<file path="config.mk">
export PLATFORM = asap7
export DESIGN_NAME = rot_arbiter
export DESIGN_NICKNAME = d
export VERILOG_FILES = /design/src/rtl/rot_pkg.sv /design/src/rtl/rot_core.sv /design/src/rtl/rot_arbiter.sv
export SDC_FILE = /design/constraint.sdc
export NUM_CORES = 1
export LEC_CHECK = 0
export ABC_CLOCK_PERIOD_IN_PS = 1060
export BUFFER_PORTS_ARGS = -buffer_cell BUFx2_ASAP7_75t_R
export CORE_ASPECT_RATIO = 1.4
export CORE_UTILIZATION = 51
export CORNER = TC
export CTS_CLUSTER_SIZE = 10
export DETAILED_ROUTE_END_ITERATION = 8
export GPL_ROUTABILITY_DRIVEN = 0
export GPL_TIMING_DRIVEN = 0
export PLACE_DENSITY = 0.69
export SYNTH_ARGS = -nofsm -noshare
export SYNTH_HDL_FRONTEND = slang
export SYNTH_SLANG_ARGS = --single-unit
export TNS_END_PERCENT = 10
</file>
<file path="constraint.sdc">
# times in ps, capacitances in fF
create_clock -name clk -period 1060 [get_ports clk]
set_input_delay 212 -clock clk [delete_from_list [all_inputs] [get_ports clk]]
set_output_delay 212 -clock clk [all_outputs]
set_load 3 [all_outputs]
</file>
<file path="src/rtl/rot_pkg.sv">
// Shared widths, types and the round-robin helper for the rotate arbiter slice.
package rot_pkg;

  localparam int W  = 32;
  localparam int SW = 5;

  typedef logic src_t;

  typedef enum logic {
    EMPTY = 1'b0,
    FULL  = 1'b1
  } state_t;

  // Under contention the winner is whichever requester did not win last time.
  function automatic src_t rr_next(input src_t last_grant);
    return ~last_grant;
  endfunction

endpackage

</file>
<file path="src/rtl/rot_core.sv">
// Combinational rotate-right datapath; rot = 0 passes the word through unchanged.
module rot_core #(
  parameter int W  = 32,
  parameter int SW = 5
) (
  input  logic [W-1:0]  data,
  input  logic [SW-1:0] amt,
  input  logic          rot,
  output logic [W-1:0]  result
);

  logic [SW:0] lshift_s;

  // amt = 0 makes the left shift a full-width shift, which yields zero.
  always_comb begin
    lshift_s = (SW + 1)'(W) - {1'b0, amt};
    if (rot) begin
      result = (data >> amt) | (data << lshift_s);
    end else begin
      result = data;
    end
  end

endmodule

</file>
<file path="src/rtl/rot_arbiter.sv">
// Round-robin share of one rotator between two requesters, with the result
// held in a single-entry valid/ready output register.
module rot_arbiter
  import rot_pkg::*;
(
  input  logic          clk,
  input  logic          rst_n,
  input  logic          req0_valid,
  output logic          req0_ready,
  input  logic [W-1:0]  req0_data,
  input  logic [SW-1:0] req0_amt,
  input  logic          req0_rot,
  input  logic          req1_valid,
  output logic          req1_ready,
  input  logic [W-1:0]  req1_data,
  input  logic [SW-1:0] req1_amt,
  input  logic          req1_rot,
  output logic          out_valid,
  input  logic          out_ready,
  output logic [W-1:0]  out_data,
  output logic          out_src
);

  state_t        state_r;
  state_t        state_next_s;
  src_t          last_grant_r;
  src_t          out_src_r;
  logic [W-1:0]  out_data_r;

  logic          space_s;
  logic          grant0_s;
  logic          grant1_s;
  logic          any_grant_s;
  logic [W-1:0]  sel_data_s;
  logic [SW-1:0] sel_amt_s;
  logic          sel_rot_s;
  logic [W-1:0]  rot_result_s;

  assign out_valid  = (state_r == FULL);
  assign out_data   = out_data_r;
  assign out_src    = out_src_r;
  assign req0_ready = grant0_s;
  assign req1_ready = grant1_s;

  // Grant logic; rst_n gates it so no ready escapes while reset is held.
  always_comb begin
    space_s  = !out_valid || out_ready;
    grant0_s = 1'b0;
    grant1_s = 1'b0;
    if (rst_n && space_s) begin
      if (req0_valid && req1_valid) begin
        if (rr_next(last_grant_r) == 1'b0) begin
          grant0_s = 1'b1;
        end else begin
          grant1_s = 1'b1;
        end
      end else if (req0_valid) begin
        grant0_s = 1'b1;
      end else if (req1_valid) begin
        grant1_s = 1'b1;
      end else begin
        grant0_s = 1'b0;
        grant1_s = 1'b0;
      end
    end else begin
      grant0_s = 1'b0;
      grant1_s = 1'b0;
    end
  end

  assign any_grant_s = grant0_s | grant1_s;

  // Steer the granted requester's fields into the single rotator.
  always_comb begin
    if (grant1_s) begin
      sel_data_s = req1_data;
      sel_amt_s  = req1_amt;
      sel_rot_s  = req1_rot;
    end else begin
      sel_data_s = req0_data;
      sel_amt_s  = req0_amt;
      sel_rot_s  = req0_rot;
    end
  end

  rot_core #(
    .W  (W),
    .SW (SW)
  ) u_rot_core (
    .data   (sel_data_s),
    .amt    (sel_amt_s),
    .rot    (sel_rot_s),
    .result (rot_result_s)
  );

  // Output register occupancy: a grant always fills it, a bare drain empties it.
  always_comb begin
    state_next_s = state_r;
    case (state_r)
      EMPTY: begin
        if (any_grant_s) begin
          state_next_s = FULL;
        end else begin
          state_next_s = EMPTY;
        end
      end
      FULL: begin
        if (any_grant_s) begin
          state_next_s = FULL;
        end else if (out_ready) begin
          state_next_s = EMPTY;
        end else begin
          state_next_s = FULL;
        end
      end
      default: begin
        state_next_s = EMPTY;
      end
    endcase
  end

  // Occupancy state register.
  always_ff @(posedge clk or negedge rst_n) begin
    if (!rst_n) begin
      state_r <= EMPTY;
    end else begin
      state_r <= state_next_s;
    end
  end

  // Result, source and round-robin pointer load together on a grant.
  always_ff @(posedge clk or negedge rst_n) begin
    if (!rst_n) begin
      out_data_r   <= {W{1'b0}};
      out_src_r    <= 1'b0;
      last_grant_r <= 1'b1;
    end else if (any_grant_s) begin
      out_data_r   <= rot_result_s;
      out_src_r    <= grant1_s;
      last_grant_r <= grant1_s;
    end else begin
      out_data_r   <= out_data_r;
      out_src_r    <= out_src_r;
      last_grant_r <= last_grant_r;
    end
  end

endmodule

</file>
<file path="asap7_excerpts/config.mk">
# From asap7/config.mk (excerpt)
# The design's config.mk overrides what is set with ?=.
export DONT_USE_CELLS          = *x1p*_ASAP7* *xp*_ASAP7*
export DONT_USE_CELLS          += SDF* ICG*
export IO_PLACER_H             ?= M4
export IO_PLACER_V             ?= M5
export MIN_ROUTING_LAYER       ?= M2
export MIN_CLK_ROUTING_LAYER   ?= M4
export MAX_ROUTING_LAYER       ?= M7
</file>
<file path="asap7_excerpts/tech.lef">
# From asap7/lef/asap7_tech_1x_201209.lef (excerpt)
LAYER M2
  TYPE ROUTING ;
  DIRECTION HORIZONTAL ;
  WIDTH 0.018 ;
  PITCH 0.045 0.036 ;
END M2
LAYER M3
  TYPE ROUTING ;
  DIRECTION VERTICAL ;
  PITCH 0.036 ;
  WIDTH 0.018 ;
END M3
LAYER M4
  TYPE ROUTING ;
  DIRECTION HORIZONTAL ;
  PITCH 0.048 ;
  WIDTH 0.024 ;
END M4
LAYER M5
  TYPE ROUTING ;
  DIRECTION VERTICAL ;
  PITCH 0.048 ;
  WIDTH 0.024 ;
END M5
LAYER M6
  TYPE ROUTING ;
  DIRECTION HORIZONTAL ;
  PITCH 0.064 ;
  WIDTH 0.032 ;
END M6
LAYER M7
  TYPE ROUTING ;
  DIRECTION VERTICAL ;
  PITCH 0.064 ;
  WIDTH 0.032 ;
  TYPE ROUTING ;
  DIRECTION VERTICAL ;
END M7
# From asap7/lef/asap7sc7p5t_28_R_1x_220121a.lef (excerpt)
SITE asap7sc7p5t
  CLASS CORE ;
  SIZE 0.054 BY 0.270 ;
END asap7sc7p5t
</file>
<file path="asap7_excerpts/setRC.tcl">
# From asap7/setRC.tcl (excerpt)
# Resistance in kohm and capacitance in fF, per um of wire. Final timing uses extracted values instead.
set_layer_rc -layer M2 -resistance 4.62311E-02 -capacitance 1.84542E-01
set_layer_rc -layer M3 -resistance 3.63251E-02 -capacitance 1.53955E-01
set_layer_rc -layer M4 -resistance 2.03083E-02 -capacitance 1.89434E-01
set_layer_rc -layer M5 -resistance 1.93005E-02 -capacitance 1.71593E-01
set_layer_rc -layer M6 -resistance 1.18619E-02 -capacitance 1.76146E-01
set_layer_rc -layer M7 -resistance 1.25311E-02 -capacitance 1.47030E-01
set_wire_rc -signal -resistance 3.23151E-02 -capacitance 1.73323E-01
set_wire_rc -clock -resistance 5.13971E-02 -capacitance 1.44549E-01
</file>
<file path="asap7_excerpts/cells.lib">
/* Excerpt of the cell library that the flow read, with its values unchanged. It holds, for a
   selection of cell families, the type with the most instances after synthesis of run 1. Some cells
   of the worst setup path after synthesis of run 1 are included. Some of that path's arcs have
   their delay table, in full. The other tables are samples, cut to their first index points. All
   files have the units and conditions of the first. Everything else is left out. */
/* asap7/lib/NLDM/asap7sc7p5t_AO_RVT_TT_nldm_211120.lib.gz */
library (asap7sc7p5t_AO_RVT_TT_nldm_211120) {
  delay_model : table_lookup;
  capacitive_load_unit (1,ff);
  leakage_power_unit : "1pW";
  time_unit : "1ps";
  voltage_unit : "1V";
  nom_temperature : 25;
  nom_voltage : 0.7;
  operating_conditions (PVT_0P7V_25C) {
    process : 1;
    temperature : 25;
    voltage : 0.7;
  }
  cell (AO21x1_ASAP7_75t_R) {
    area : 0.08748;
    leakage_power () {
      value : 121.333;
    }
    pin (Y) {
      direction : output;
      function : "(A1 * A2) + (B)";
    }
    pin (A1) {
      direction : input;
      capacitance : 0.556025;
    }
    pin (A2) {
      direction : input;
      capacitance : 0.57002;
    }
    pin (B) {
      direction : input;
      capacitance : 0.570737;
    }
  }
}
/* asap7/lib/NLDM/asap7sc7p5t_INVBUF_RVT_TT_nldm_220122.lib.gz */
library (asap7sc7p5t_INVBUF_RVT_TT_nldm_211120) {
  lu_table_template (delay_template_7x7_x1) {
    variable_1 : input_net_transition;
    variable_2 : total_output_net_capacitance;
  }
  cell (BUFx2_ASAP7_75t_R) {
    area : 0.0729;
    pin (Y) {
      direction : output;
      function : "A";
      timing () {
        related_pin : "A";
        timing_sense : positive_unate;
        timing_type : combinational;
        cell_fall (delay_template_7x7_x1) {
          index_1 ("5, 10, 20, 40, 80, 160, 320");
          index_2 ("1.44, 2.88, 5.76, 11.52, 23.04, 46.08, 92.16");
          values ( \
            "18.469, 21.5177, 26.7805, 36.4587, 55.2937, 92.8053, 167.651", \
            "20.1543, 23.2247, 28.4881, 38.1668, 57.0363, 94.5265, 169.396", \
            "23.8343, 26.8191, 32.0155, 41.7962, 60.6564, 98.2173, 173.081", \
            "30.2713, 33.4216, 38.7057, 48.4234, 67.1997, 104.667, 179.54", \
            "39.1506, 42.5447, 48.1008, 57.9234, 76.8625, 114.324, 189.127", \
            "51.4428, 55.2048, 61.1634, 71.2342, 90.1515, 127.804, 202.553", \
            "67.8243, 72.1925, 78.8022, 89.4095, 108.375, 145.638, 220.33" \
          );
        }
      }
    }
    pin (A) {
      direction : input;
      capacitance : 0.534279;
    }
  }
  cell (INVx1_ASAP7_75t_R) {
    area : 0.04374;
    leakage_power () {
      value : 51.1588;
    }
    pin (Y) {
      direction : output;
      function : "!A";
    }
    pin (A) {
      direction : input;
      capacitance : 0.619928;
    }
  }
  cell (INVx5_ASAP7_75t_R) {
    area : 0.10206;
    pin (Y) {
      direction : output;
      function : "!A";
      timing () {
        related_pin : "A";
        timing_sense : negative_unate;
        timing_type : combinational;
        cell_fall (delay_template_7x7_x1) {
          index_1 ("5, 10, 20, 40, 80, 160, 320");
          index_2 ("2.88, 5.76, 11.52, 23.04, 46.08, 92.16, 184.32");
          values ( \
            "5.39867, 7.35245, 11.1407, 18.7391, 33.7975, 63.9166, 124.243", \
            "6.9175, 9.04748, 12.8291, 20.3205, 35.5168, 65.5972, 125.824", \
            "8.99907, 11.9048, 16.3926, 24.0205, 38.9911, 69.0751, 129.361", \
            "11.7272, 15.7942, 21.9666, 31.1393, 46.2684, 76.5042, 136.898", \
            "15.1485, 20.7386, 29.2722, 41.9583, 60.3366, 90.7784, 150.925", \
            "19.4751, 27.2404, 38.8749, 56.4584, 81.9166, 119.241, 180.032", \
            "24.3913, 35.0684, 51.1688, 75.0893, 110.139, 161.462, 236.435" \
          );
        }
      }
    }
    pin (A) {
      direction : input;
      capacitance : 2.90749;
    }
  }
}
/* asap7/lib/NLDM/asap7sc7p5t_SIMPLE_RVT_TT_nldm_211120.lib.gz */
library (asap7sc7p5t_SIMPLE_RVT_TT_nldm_211120) {
  power_lut_template (power_template_7x7_x1) {
    variable_1 : input_transition_time;
    variable_2 : total_output_net_capacitance;
  }
  cell (AND2x2_ASAP7_75t_R) {
    area : 0.08748;
    leakage_power () {
      value : 149.786;
    }
    pin (Y) {
      direction : output;
      function : "(A * B)";
      internal_power () {
        related_pin : "B";
        rise_power (power_template_7x7_x1) {
          index_1 ("5, 10");
          index_2 ("1.44, 2.88, 5.76");
          values ( \
            "0.175097, 0.183024, 0.191141", \
            "0.171715, 0.179555, 0.187858" \
          );
        }
      }
    }
    pin (A) {
      direction : input;
      capacitance : 0.483326;
    }
    pin (B) {
      direction : input;
      capacitance : 0.526322;
    }
  }
}
</file>
After elaboration in Yosys (flattened, before gate mapping):

Index checks and enable logic that the tools add are counted.

* flip-flop bits (word level): 35
* latch bits: 0
* bits in writable memories: 0
* bits in read-only memories: 0
* bits of input ports: 81
* output and inout port bits: 36
* memories: 0

* add/sub/neg operators: 1
* multiply operators: 0
* divide/modulo/power cells: 0
* magnitude comparators: 0
* equality and inequality tests: 0
* shift operators: 2
* muxes and demuxes: 17
* bitwise operators: 3
* reductions and logical operators: 4

Operators by type and width (number)
* 32-bit 2-to-1 mux: 2
* 32-bit bitwise OR: 1
* 32-bit by 6-bit << shifter with 32-bit output: 1
* 32-bit by 5-bit >> shifter with 32-bit output: 1
* 1-bit 2-to-1 mux: 13
* 6-bit by 5-bit subtractor with 6-bit output, first input constant: 1
* 5-bit 2-to-1 mux: 1
* 1-bit logical AND: 2
* 1-bit one-hot mux with 2 select lines: 1
* 1-bit logical NOT: 1
* 1-bit logical OR: 1
* 1-bit inverter: 1
* 1-bit bitwise OR: 1

Depth between registers and ports, before layout:

Gate-level depths: netlist of run 1.

* word-level depth: 9
* mapped depth: 13

By module:

Synthesis of run 1 repeated with hierarchy kept, for this count alone.

* cell total of the unflattened synthesis: 847
* area total of the unflattened synthesis: 93.545 sq um

Modules (own cells, without submodules)
* rot_core: times used 1, cells each 610, area an instance 63.890 sq um, seq. area each 0.000 sq um
* rot_arbiter: times used 1, cells each 237, area an instance 29.656 sq um, seq. area each 13.268 sq um

Worst setup path after synthesis of run 1:

Ideal clock, no wire load.

* kind: in2out
* start point: input port out_ready
* end point: output port req1_ready
* data arrival time: 446.5 ps
* required time: 848.0 ps
* slack: 401.5 ps
* cell stages on the path: 8
* cell sequence: OAI21x1 AO211x2 INVx5 BUFx6f BUFx2 BUFx2 BUFx2 BUFx2

* longest elaborated chain between the ends: 3

Ends and longest elaborated chain
* start: declaration: RTL line rot_arbiter.sv:19 `input logic out_ready,`
* 1-bit logical OR: RTL line rot_arbiter.sv:47 `space_s = !out_valid || out_ready;`
* 1-bit logical AND: RTL line rot_arbiter.sv:50 `if (rst_n && space_s) begin`
* 1-bit 2-to-1 mux: RTL line rot_arbiter.sv:50
* end: declaration: RTL line rot_arbiter.sv:14 `output logic req1_ready,`

Every way passes these cells.

Worst setup path in the final report of run 1:

* start point: input port rst_n
* end point: output port req1_ready

* longest elaborated chain between the ends: 2

Ends and longest elaborated chain
* start: declaration: RTL line rot_arbiter.sv:7 `input logic rst_n,`
* 1-bit logical AND: RTL line rot_arbiter.sv:50
* 1-bit 2-to-1 mux: RTL line rot_arbiter.sv:50

Every way passes these cells.

Use of the excerpt's cells after synthesis of run 1:

Cells by type
* AND2x2: number 118, area 10.323 sq um
* AO21x1: number 105, area 9.185 sq um
* INVx1: number 76, area 3.324 sq um
* BUFx2: number 67, area 4.884 sq um
* INVx5: number 1, area 0.102 sq um
* types not in the excerpt (36): number 654, area 83.266 sq um
* total: number 1021, area 111.085 sq um

Cell delays on the worst setup path before layout of run 1:

Ideal clock, no wire load.

* kind: in2out
* input arrival: 212.0 ps

Arc by arc
* OAI21x1: timing arc A2->Y, edge in and out fall->rise, slew at the input 0.0 ps, fanout 2, load 1.42 fF, cell delay 11.7 ps
* AO211x2: timing arc C->Y, edge in and out rise->rise, slew at the input 27.6 ps, fanout 6, load 7.48 fF, cell delay 42.1 ps
* INVx5: timing arc A->Y, edge in and out rise->fall, slew at the input 38.7 ps, fanout 10, load 10.00 fF, cell delay 20.0 ps
* BUFx6f: timing arc A->Y, edge in and out fall->fall, slew at the input 22.5 ps, fanout 10, load 6.28 fF, cell delay 24.6 ps
* BUFx2: timing arc A->Y, edge in and out fall->fall, slew at the input 12.1 ps, fanout 10, load 5.49 fF, cell delay 28.7 ps
* BUFx2: timing arc A->Y, edge in and out fall->fall, slew at the input 22.8 ps, fanout 10, load 6.46 fF, cell delay 34.1 ps
* BUFx2: timing arc A->Y, edge in and out fall->fall, slew at the input 26.1 ps, fanout 10, load 6.23 fF, cell delay 34.8 ps
* BUFx2: timing arc A->Y, edge in and out fall->fall, slew at the input 25.4 ps, fanout 10, load 8.43 fF, cell delay 38.3 ps

* data arrival time: 446.5 ps
* required time: 848.0 ps
* slack: 401.5 ps

==> impl_metrics.ini, run 1 <==
[sta]
worst_slack_ps = 196
tightestPinTransition_ps = 166
period_needed_ps = 864
skew_ps = 4.03
slew_viol_final = 0
finalSetupTns_ps = 0
rsz0062_at_grt = false
finalHoldViolCount = 0
max_slew_margin_pct = 48.2
setup_viol = 0
maxClockFrequency_ghz = 1.16
finalCritPeriodShare_pct = 81.6

[cells_and_area]
fillers = 1340
final_cells = 1307
final_layout_size_suffix_gt1_share_pct = 44.8
final_area_sq_um = 126
antenna_cells = 0
final_common_cell = BUFx2
areaGrowthSynthToFinish_pct = 13.1
nets = 1259
regArea_sq_um = 13.3
final_cell_mix = BUFx2 (183), AND2x2 (118), AO21x1 (105)
multi_input_area_sq_um = 87.2

[detailed_routing]
drtIter0Drc = 360
firstDrtPassIters = 4
wl_m2_mm = 1.23
wl_m3_mm = 2.17
drt_wl_total_mm = 4.55
avgViaCountPerCell = 9.01
wire_per_inst_um = 3.48
vias = 11800
m4_length_um = 722
ant_nets = 0
route.detailed.drc = 0

[placed_design]
pre_cts_ws_ps = 204
port_buffers = 116
post-dp-hpwl_mm = 3.78
dpl_cell_area_sq_um = 125
dp.cells = 1299

[yosys]
synth-compound-area-share_pct = 46.4
synth_warnings = 1
synth_xor_area_share_pct = 0.578
synth-simple-area-share_pct = 31.5
yosys.area_share.adder_pct = 0
synth_cell_types = 41
yosysTopAreaCell = DFFASRHQNx1
postSynthAreaPerCell_sq_um = 0.109
async_reset_ff_share_pct = 100
synthesis.area_sq_um = 111
synth_top_area_share_pct = 11.9
ys_top_cells_by_area = DFFASRHQNx1 (12%), AND2x2 (9.3%), AO21x1 (8.3%)
synth_ff_type = DFFASRHQNx1
ys_seq_area_share_pct = 11.9
synth_seq_cells = 35
synth_comb_area_leader = compound AO/OA/AOI/OAI gates
syn_inst = 1021

[worst_setup_path]
cp_common_cell = BUFx2
cp_max_fo = 37
crit_chain = BUFx2 > OAI21x1 > AO211x2 > INVx5 > BUFx6f > BUFx2 > BUFx2 > BUFx2 > BUFx2 > BUFx2
cp-end-kind = output port
cp.arrival_ps = 652
required_ps = 848
cp_slowest_cell = BUFx2
start_kind = primary input
cpPeakStageDelay_ps = 74
crit_type = in2out

[global_routing]
grt_pass1_wl_mm = 6.33
grt_usage_pct = 18.9
grt.overflow.total = 0
grt_pass1_vias = 10200
grt_max_degree = 38

[cts]
htree_levels = 2
clkSinkCount = 35
ctsHoldBuffers = 0
insertion_delay_ps = 57
clk_pin_slew_ps = 24
cts_root_buffer = BUFx4
cts_buffer_depth = 2
post-cts-setup-buffers = 0
cts_resized = 0
cts_made_buffers = 5
cts_tree = built

[power]
p_leak_nw = 95.2
power.density_mw_per_mm2 = 2580
ir_drop_mv = 0.678
p_total_mw = 0.324

[die]
dieWidth_um = 14.5
dieHeight_um = 19.5
start_util_pct = 51.8
dieArea_sq_um = 282
rows = 64
pin_count = 117
coreArea_sq_um = 215

[run_status]
status = finished, final reports clean

[hold_path]
hold_path_class = reg2reg

[job]
cap_violations = 0
==> sequential cells by signal, indices dropped and copies added (netlist names) <==
| register | count |
|---|---|
| last_grant_r | 1 |
| out_data | 32 |
| out_src | 1 |
| out_valid | 1 |
==> stage by stage <==
stage / utilization (%) / hold WS (ps)
6_report: 58.5 / 56.4
5_1_grt: 58.5 / 57.0
4_1_cts: 58.5 / 56.8
3_5_place_dp: 58.1 / 57.5
3_3_place_gp: 58.1 / 57.0
2_1_floorplan: - / 55.1
==> kinds of logic (layout without fill, tap and decap cells) <==
| logic type | count (synthesis) | in the layout |
|---|---|---|
| buffers and inverters | 166 | 290 |
| XOR/XNOR | 4 | 4 |
| AO/OA/AOI/OAI | 430 | 430 |
| other | 1 | 35 |
| flip-flops | 35 | 35 |
| AND/OR/NAND/NOR | 385 | 385 |
==> power breakdown <==
part	leakage (nW)	switching [mW]	internal (mW)	total, mW
combinational	87.7	0.132	0.105	0.237
clock	1.11	0.0143	0.0134	0.0277
sequential	6.37	0.00523	0.0538	0.0590
==> layout make-up <==
class	count	area share [%]
timing repair buffer	116	6.73
clock buffer	6	0.569
inverter	77	2.73
multi-input combinational	819	69.4
buffer	89	5.67
clock inverter	2	0.139
tap	128	2.97
sequential	35	10.6
tie	35	1.22
==> final timing paths <==
| check | depth (start not counted) | endpoint | startpoint | slack (ps) |
|---|---|---|---|---|
| worst max-delay path | 10 | req1_ready | rst_n | 196 |
| worst min-delay path | 1 | out_data[6]$_DFFE_PN0P_ | out_data[6]$_DFFE_PN0P_ | 56 |
| worst max register to register | 12 | out_data[16]$_DFFE_PN0P_ | out_valid$_DFF_PN0_ | 568 |
| worst min register to register | 1 | out_data[6]$_DFFE_PN0P_ | out_data[6]$_DFFE_PN0P_ | 56 |
| max in group asynchronous | 1 | last_grant_r$_DFFE_PN1P_ | rst_n | 814 |
| min in group asynchronous | 1 | out_src$_DFFE_PN0P_ | rst_n | 177 |
==> critical path: cells and delay by family <==
kind / cells / cell delay, ps
AOI/OAI and AO/OA: 2 / 80
buffers and inverters: 8 / 337
==> cells in the mapped netlist, types with 2 or more instances <==
library cell	number
OR3x1	73
DFFASRHQNx1	35
AO221x1	26
BUFx6f	5
AND2x4	2
AND3x1	29
OAI22x1	11
BUFx3	16
NAND3x1	3
AOI211x1	9
AOI21x1	25
AO32x1	8
NAND2x1	62
AOI221x1	12
XNOR2x2	4
OA21x2	53
OR4x1	10
OR2x2	30
BUFx2	67
AND4x1	22
OA22x2	33
NOR3x1	4
OA211x2	60
AO211x2	4
NOR2x1	28
AO21x1	105
OAI21x1	34
AO22x1	27
AOI22x1	17
AND2x2	118
INVx1	76
NAND2x2	4
==> metal layers <==
layer	GRT usage, %	part of all wire [%]
M7	0	0
M6	0	0.022
M5	11.2	9.5
M4	6.39	16
M3	38.4	48
M2	36.4	27
Note: power is estimated with default switching activity, not from simulation.
==> run 2, diff against run 1 <==
ABC_AREA = 1   (was default)
ABC_CLOCK_PERIOD_IN_PS = 780   (was 1060)
PLACE_DENSITY = 0.72   (was 0.69)
clock period = 780 ps   (was 1060 ps; I/O delays follow)
==> run 2 against run 1 <==
Sequential share of layout area fell by 1.3 points. Sequential cell count did not move. Hold slack got worse by 0.30 ps. Setup slack got worse by 50 ps. Total power rose by 86%. Clock skew rose by 0.18 ps. Via count fell by 4.8%. Critical path type is now in2reg.
==> impl_metrics.ini, run 2 <==
[cells_and_area]
nets = 1464
final_area_sq_um = 144
final_cell_mix = NAND2x1 (245), AOI21x1 (212), OAI21x1 (187)
antenna_cells = 0
regArea_sq_um = 13.3
largest_reg_flops = 32
fillers = 1575
areaGrowthSynthToFinish_pct = 11.5
final_common_cell = NAND2x1
final_util_pct = 57.7
final_cells = 1522
final_layout_size_suffix_gt1_share_pct = 18.5
multi_input_area_sq_um = 104

[cts]
post-cts-setup-buffers = 0
cts_buffer_depth = 2
htree_levels = 2
cts_resized = 0
insertion_delay_ps = 58
cts_tree = built
cts_root_buffer = BUFx4
clkSinkCount = 35
ctsHoldBuffers = 0
clk_pin_slew_ps = 22
cts_made_buffers = 5

[detailed_routing]
avgViaCountPerCell = 7.37
drt_wl_total_mm = 3.81
wire_per_inst_um = 2.50
firstDrtPassIters = 4
drtIter0Drc = 107
m4_length_um = 381
wl_m3_mm = 2.02
route.detailed.drc = 0
ant_nets = 0
wl_m2_mm = 1.16
vias = 11200

[yosys]
synth_ff_type = DFFASRHQNx1
yosysMostFrequentCell = NAND2x1
ys_top_cells_by_area = AOI21x1 (19%), OAI21x1 (17%), NAND2x1 (17%)
postSynthAreaPerCell_sq_um = 0.105
syn_inst = 1226
synth_top_area_share_pct = 19.2
synth_warnings = 1
ys_seq_area_share_pct = 10.3
synth_cell_types = 28
async_reset_ff_share_pct = 100
synth_common_cells = NAND2x1 (245), AOI21x1 (212), OAI21x1 (187), NOR2x1 (182), INVx1 (109)
synthesis.area_sq_um = 129
synth_seq_cells = 35
yosysTopAreaCell = AOI21x1

[power]
ir_drop_mv = 1.11
clkPwrFrac_pct = 6.3
power_switching_share_pct = 58.7
p_comb_share_pct = 79.6
p_leak_nw = 93.8
seqPwrFrac_pct = 14.1
power.internal_mw = 0.249
power.density_mw_per_mm2 = 4180
p_sw_mw = 0.353

[die]
dieHeight_um = 20.8
start_util_pct = 51.7
dieArea_sq_um = 322
dieWidth_um = 15.4
rows = 69
coreArea_sq_um = 249
pin_count = 117

[placed_design]
dpl_cell_area_sq_um = 143
port_buffers = 116
dp.cells = 1514
post-dp-hpwl_mm = 3.42

[worst_setup_path]
cp_max_fo = 36
cp.arrival_ps = 673
cpPeakStageDelay_ps = 63
cp-end-kind = register
crit_chain = BUFx2 > OAI21x1 > BUFx3 > OA21x2 > NOR2x1 > INVx1 > NOR2x1 > NAND2x2 > NAND2x2 > BUFx2 > NOR3x1 > OAI21x1 > NOR2x1 > OAI21x1
cp_slowest_cell = BUFx2
required_ps = 819
reg2reg_depth = 13
start_kind = primary input
crit_type = in2reg

[global_routing]
grt_pass1_wl_mm = 5.72
grt_usage_pct = 14.4
grt_pass1_vias = 10300
grt.overflow.total = 0
grt_max_degree = 37

[sta]
setup_viol = 0
tightestPinTransition_ps = 179
skew_ps = 4.20
maxClockFrequency_ghz = 1.58
finalSetupTns_ps = 0
finalHoldViolCount = 0
max_slew_margin_pct = 44.0
slew_viol_final = 0
finalCritPeriodShare_pct = 81.3
period_needed_ps = 634
rsz0062_at_grt = false

[hold_path]
min_path_cells = 1
hold_path_class = reg2reg

[run_status]
status = finished, final reports clean

[job]
cap_violations = 0
[run 2: cell count changes after synthesis, sizes merged, moves of 36 or more]
cell   delta
NAND2   +181
INV      +36
NOR3     +49
AOI21   +187
AO21     -67
NOR2    +156
OAI21   +153
OA211    -59
AND2    -113
OR3      -69
[run 2: power groups by stage]
stage          Combinational (mW)  Sequential [mW]  Clock, mW
3_5_place_dp                0.476           0.0865          0
2_1_floorplan               0.388           0.0858          0
5_1_grt                     0.498           0.0858     0.0396
3_3_place_gp                0.472           0.0862          0
4_1_cts                     0.477           0.0849     0.0378
6_report                    0.479           0.0848     0.0379
[run 2: cell families after synthesis]
kind of cell	share of synthesized area, %
compound gates	40.9
xor+xnor	0.497
other cells	0.0339
simple gates	38.9
flops	10.3
buf+inv	9.41
[run 2: per-stage QoR]
step | power (mW) | hold WS [ps] | setup WS, ps
floorplan | 0.473 | 54.6 | 262
global placement | 0.558 | 57.1 | 97.6
detailed placement | 0.562 | 57.0 | 95.4
CTS | 0.599 | 56.3 | 158
global route | 0.623 | 58.8 | 128
finish | 0.602 | 56.1 | 146
[run 2: final cells by class]
cell class                 instances  area share, %
multi-input combinational        987           72.0
timing repair buffer             116           5.88
tie                               35           1.06
inverter                         113           3.53
buffer                            90           4.91
clock buffer                       6          0.496
tap                              138           2.80
sequential                        35           9.22
clock inverter                     2          0.122
[run 2: routing by layer]
layer	up-vias	global-route usage [%]	part of all wire (%)
M5	6	5.37	5.6
M3	748	32.2	53
M7	-	0.952	0.76
M2	6019	29.1	30
M6	6	0.0391	0.026
M1	4300	-	-
M4	136	2.14	10
[run 2: critical path: cells and delay by family]
family | cells | cell delay (ps)
compound gates | 4 | 103
simple gates | 6 | 173
buf+inv | 4 | 204
[run 2: path summary, 6_finish.rpt]
kind | to | slack, ps | start
worst max-delay path | out_data[17]$_DFFE_PN0P_ | 146 | rst_n
worst min-delay path | out_data[13]$_DFFE_PN0P_ | 56 | out_data[13]$_DFFE_PN0P_
worst max register to register | out_data[14]$_DFFE_PN0P_ | 267 | out_valid$_DFF_PN0_
worst min register to register | out_data[13]$_DFFE_PN0P_ | 56 | out_data[13]$_DFFE_PN0P_
max in group asynchronous | last_grant_r$_DFFE_PN1P_ | 574 | rst_n
min in group asynchronous | out_data[29]$_DFFE_PN0P_ | 116 | rst_n
==> run 3, diff against run 2 <==
ABC_CLOCK_PERIOD_IN_PS = 660   (was 780)
PLACE_DENSITY = 0.69   (was 0.72)
clock period = 660 ps   (was 780 ps; I/O delays follow)
==> run 3 against run 2 <==
Wire length up 1.7%. Clock skew down 0.35 ps. Die area unchanged. Combinational power up 18%. Via count up 0.53%. Sequential power up 18%. Global-route usage up 0.30 points. Utilization about the same.
==> impl_metrics.ini, run 3 (synthesized netlist as in run 2, its figures left out) <==
[sta]
finalCritPeriodShare_pct = 93.0
worst_slack_ps = 46.2
slew_viol_final = 0
skew_ps = 3.85
max_slew_margin_pct = 46.7
setup_viol = 0
maxClockFrequency_ghz = 1.63
finalHoldViolCount = 0
period_needed_ps = 614
tightestPinTransition_ps = 171
rsz0062_at_grt = false

[cells_and_area]
nets = 1464
largest_reg_flops = 32
final_cell_mix = NAND2x1 (245), AOI21x1 (212), OAI21x1 (187)
final_layout_size_suffix_gt1_share_pct = 18.5
antenna_cells = 0
areaGrowthSynthToFinish_pct = 11.5
final_cells = 1522
final_common_cell = NAND2x1
final_util_pct = 57.7

[worst_setup_path]
setup.worst_path.end = out_data[17]$_DFFE_PN0P_
crit_type = in2reg
crit_cells = 14
reg2reg_depth = 14
cp_slowest_cell = BUFx2
cp-end-kind = register
r2r_start = out_valid$_DFF_PN0_
path_buf_inv = 5
cp.arrival_ps = 650
cp_max_fo = 36
rr_endpoint = out_data[24]$_DFFE_PN0P_
cpPeakStageDelay_ps = 67
start_kind = primary input
cp_common_cell = OAI21x1
crit_chain = BUFx2 > OAI21x1 > BUFx3 > NOR2x1 > BUFx3 > AOI21x1 > INVx3 > NAND2x2 > NAND2x2 > BUFx2 > NOR3x1 > OAI21x1 > NOR2x1 > OAI21x1
required_ps = 696
critPathTopFamily = buffers and inverters
startpoint = rst_n
reg2reg_slack_ps = 144

[cts]
cts_tree = built
cts_made_buffers = 5
cts_buffer_depth = 2
insertion_delay_ps = 56
cts_resized = 0
clk_pin_slew_ps = 23
post-cts-setup-buffers = 0
clkSinkCount = 35
htree_levels = 2
ctsHoldBuffers = 0
cts_root_buffer = BUFx4

[detailed_routing]
wl_m2_mm = 1.24
vias = 11300
avgViaCountPerCell = 7.41
m4_length_um = 348
drt_wl_total_mm = 3.87
route.detailed.drc = 0
firstDrtPassIters = 4
wire_per_inst_um = 2.54
ant_nets = 0
drtIter0Drc = 163
wl_m3_mm = 2.04

[placed_design]
dp.cells = 1514
port_buffers = 116
pre_cts_ws_ps = -6.00
post-dp-hpwl_mm = 3.46

[die]
rows = 69
start_util_pct = 51.7
dieWidth_um = 15.4
dieArea_sq_um = 322
coreArea_sq_um = 249
dieHeight_um = 20.8
pin_count = 117

[run_status]
status = finished, final reports clean

[global_routing]
grt_pass1_wl_mm = 5.85
grt_max_degree = 37
grt_pass1_vias = 10300
grt.overflow.total = 0
grt_usage_pct = 14.7

[power]
ir_drop_mv = 1.12
p_leak_nw = 93.9
power.density_mw_per_mm2 = 4950

[hold_path]
hold_path_class = reg2reg
min_from = out_data[13]$_DFFE_PN0P_

[job]
cap_violations = 0
[run 3: cell types whose count changed in the layout (fill, tap and decap cells not counted)]
cell / previous run / this run
BUFx2: 183 / 184
BUFx8: 0 / 2
BUFx10: 1 / 0
INVx5: 1 / 0
INVx3: 4 / 3
[run 3: stage by stage]
step                TNS (ps)  power [mW]  hold WS [ps]  area, sq um
global route               0       0.739          58.5          144
global placement       -10.3       0.661          57.4          143
finish                     0       0.712          56.2          144
floorplan                  0       0.559          54.6          131
detailed placement     -30.0       0.665          56.8          143
CTS                        0       0.710          56.1          144
[run 3: worst min-delay path by stage]
stage | to | cells after the start
after floorplan | out_data[13]$_DFFE_PN0P_ | 1
final | out_data[13]$_DFFE_PN0P_ | 1
after detailed placement | out_data[13]$_DFFE_PN0P_ | 1
after CTS | out_data[13]$_DFFE_PN0P_ | 1
after global routing | out_data[13]$_DFFE_PN0P_ | 1
after global placement | out_data[13]$_DFFE_PN0P_ | 1
[run 3: area by class of cell]
class	instances	area [sq um]
tap	138	4.02
buffer	90	7.07
tie	35	1.53
multi-input combinational	987	104
fill	1642	106
inverter	113	5.07
clock buffer	8	0.933
timing repair buffer	116	8.46
sequential	35	13.3
[run 3: report_power, final]
part / leakage, nW / switching (mW) / total, mW / internal, mW
registers: 6.02 / 0.00788 / 0.100 / 0.0924
logic: 86.7 / 0.387 / 0.567 / 0.180
clock network: 1.14 / 0.0201 / 0.0453 / 0.0252
total: 93.9 / 0.415 / 0.712 / 0.298
[run 3: worst reg2reg max path: cells and delay by family, from the launching register on]
kind	cells	stage delay (ps)
flip-flops	1	74
AO/OA/AOI/OAI	5	136
buffers and inverters	5	189
AND/OR/NAND/NOR	4	101
[run 3: metal layers]
| metal | share of wire [%] | up-vias | global-route usage [%] |
|---|---|---|---|
| M1 | - | 4300 | - |
| M2 | 32 | 6128 | 30.7 |
| M3 | 53 | 713 | 32.6 |
| M4 | 9.0 | 134 | 1.80 |
| M5 | 6.3 | 0 | 5.83 |
| M6 | 0 | 0 | 0 |
| M7 | 0 | - | 0 |
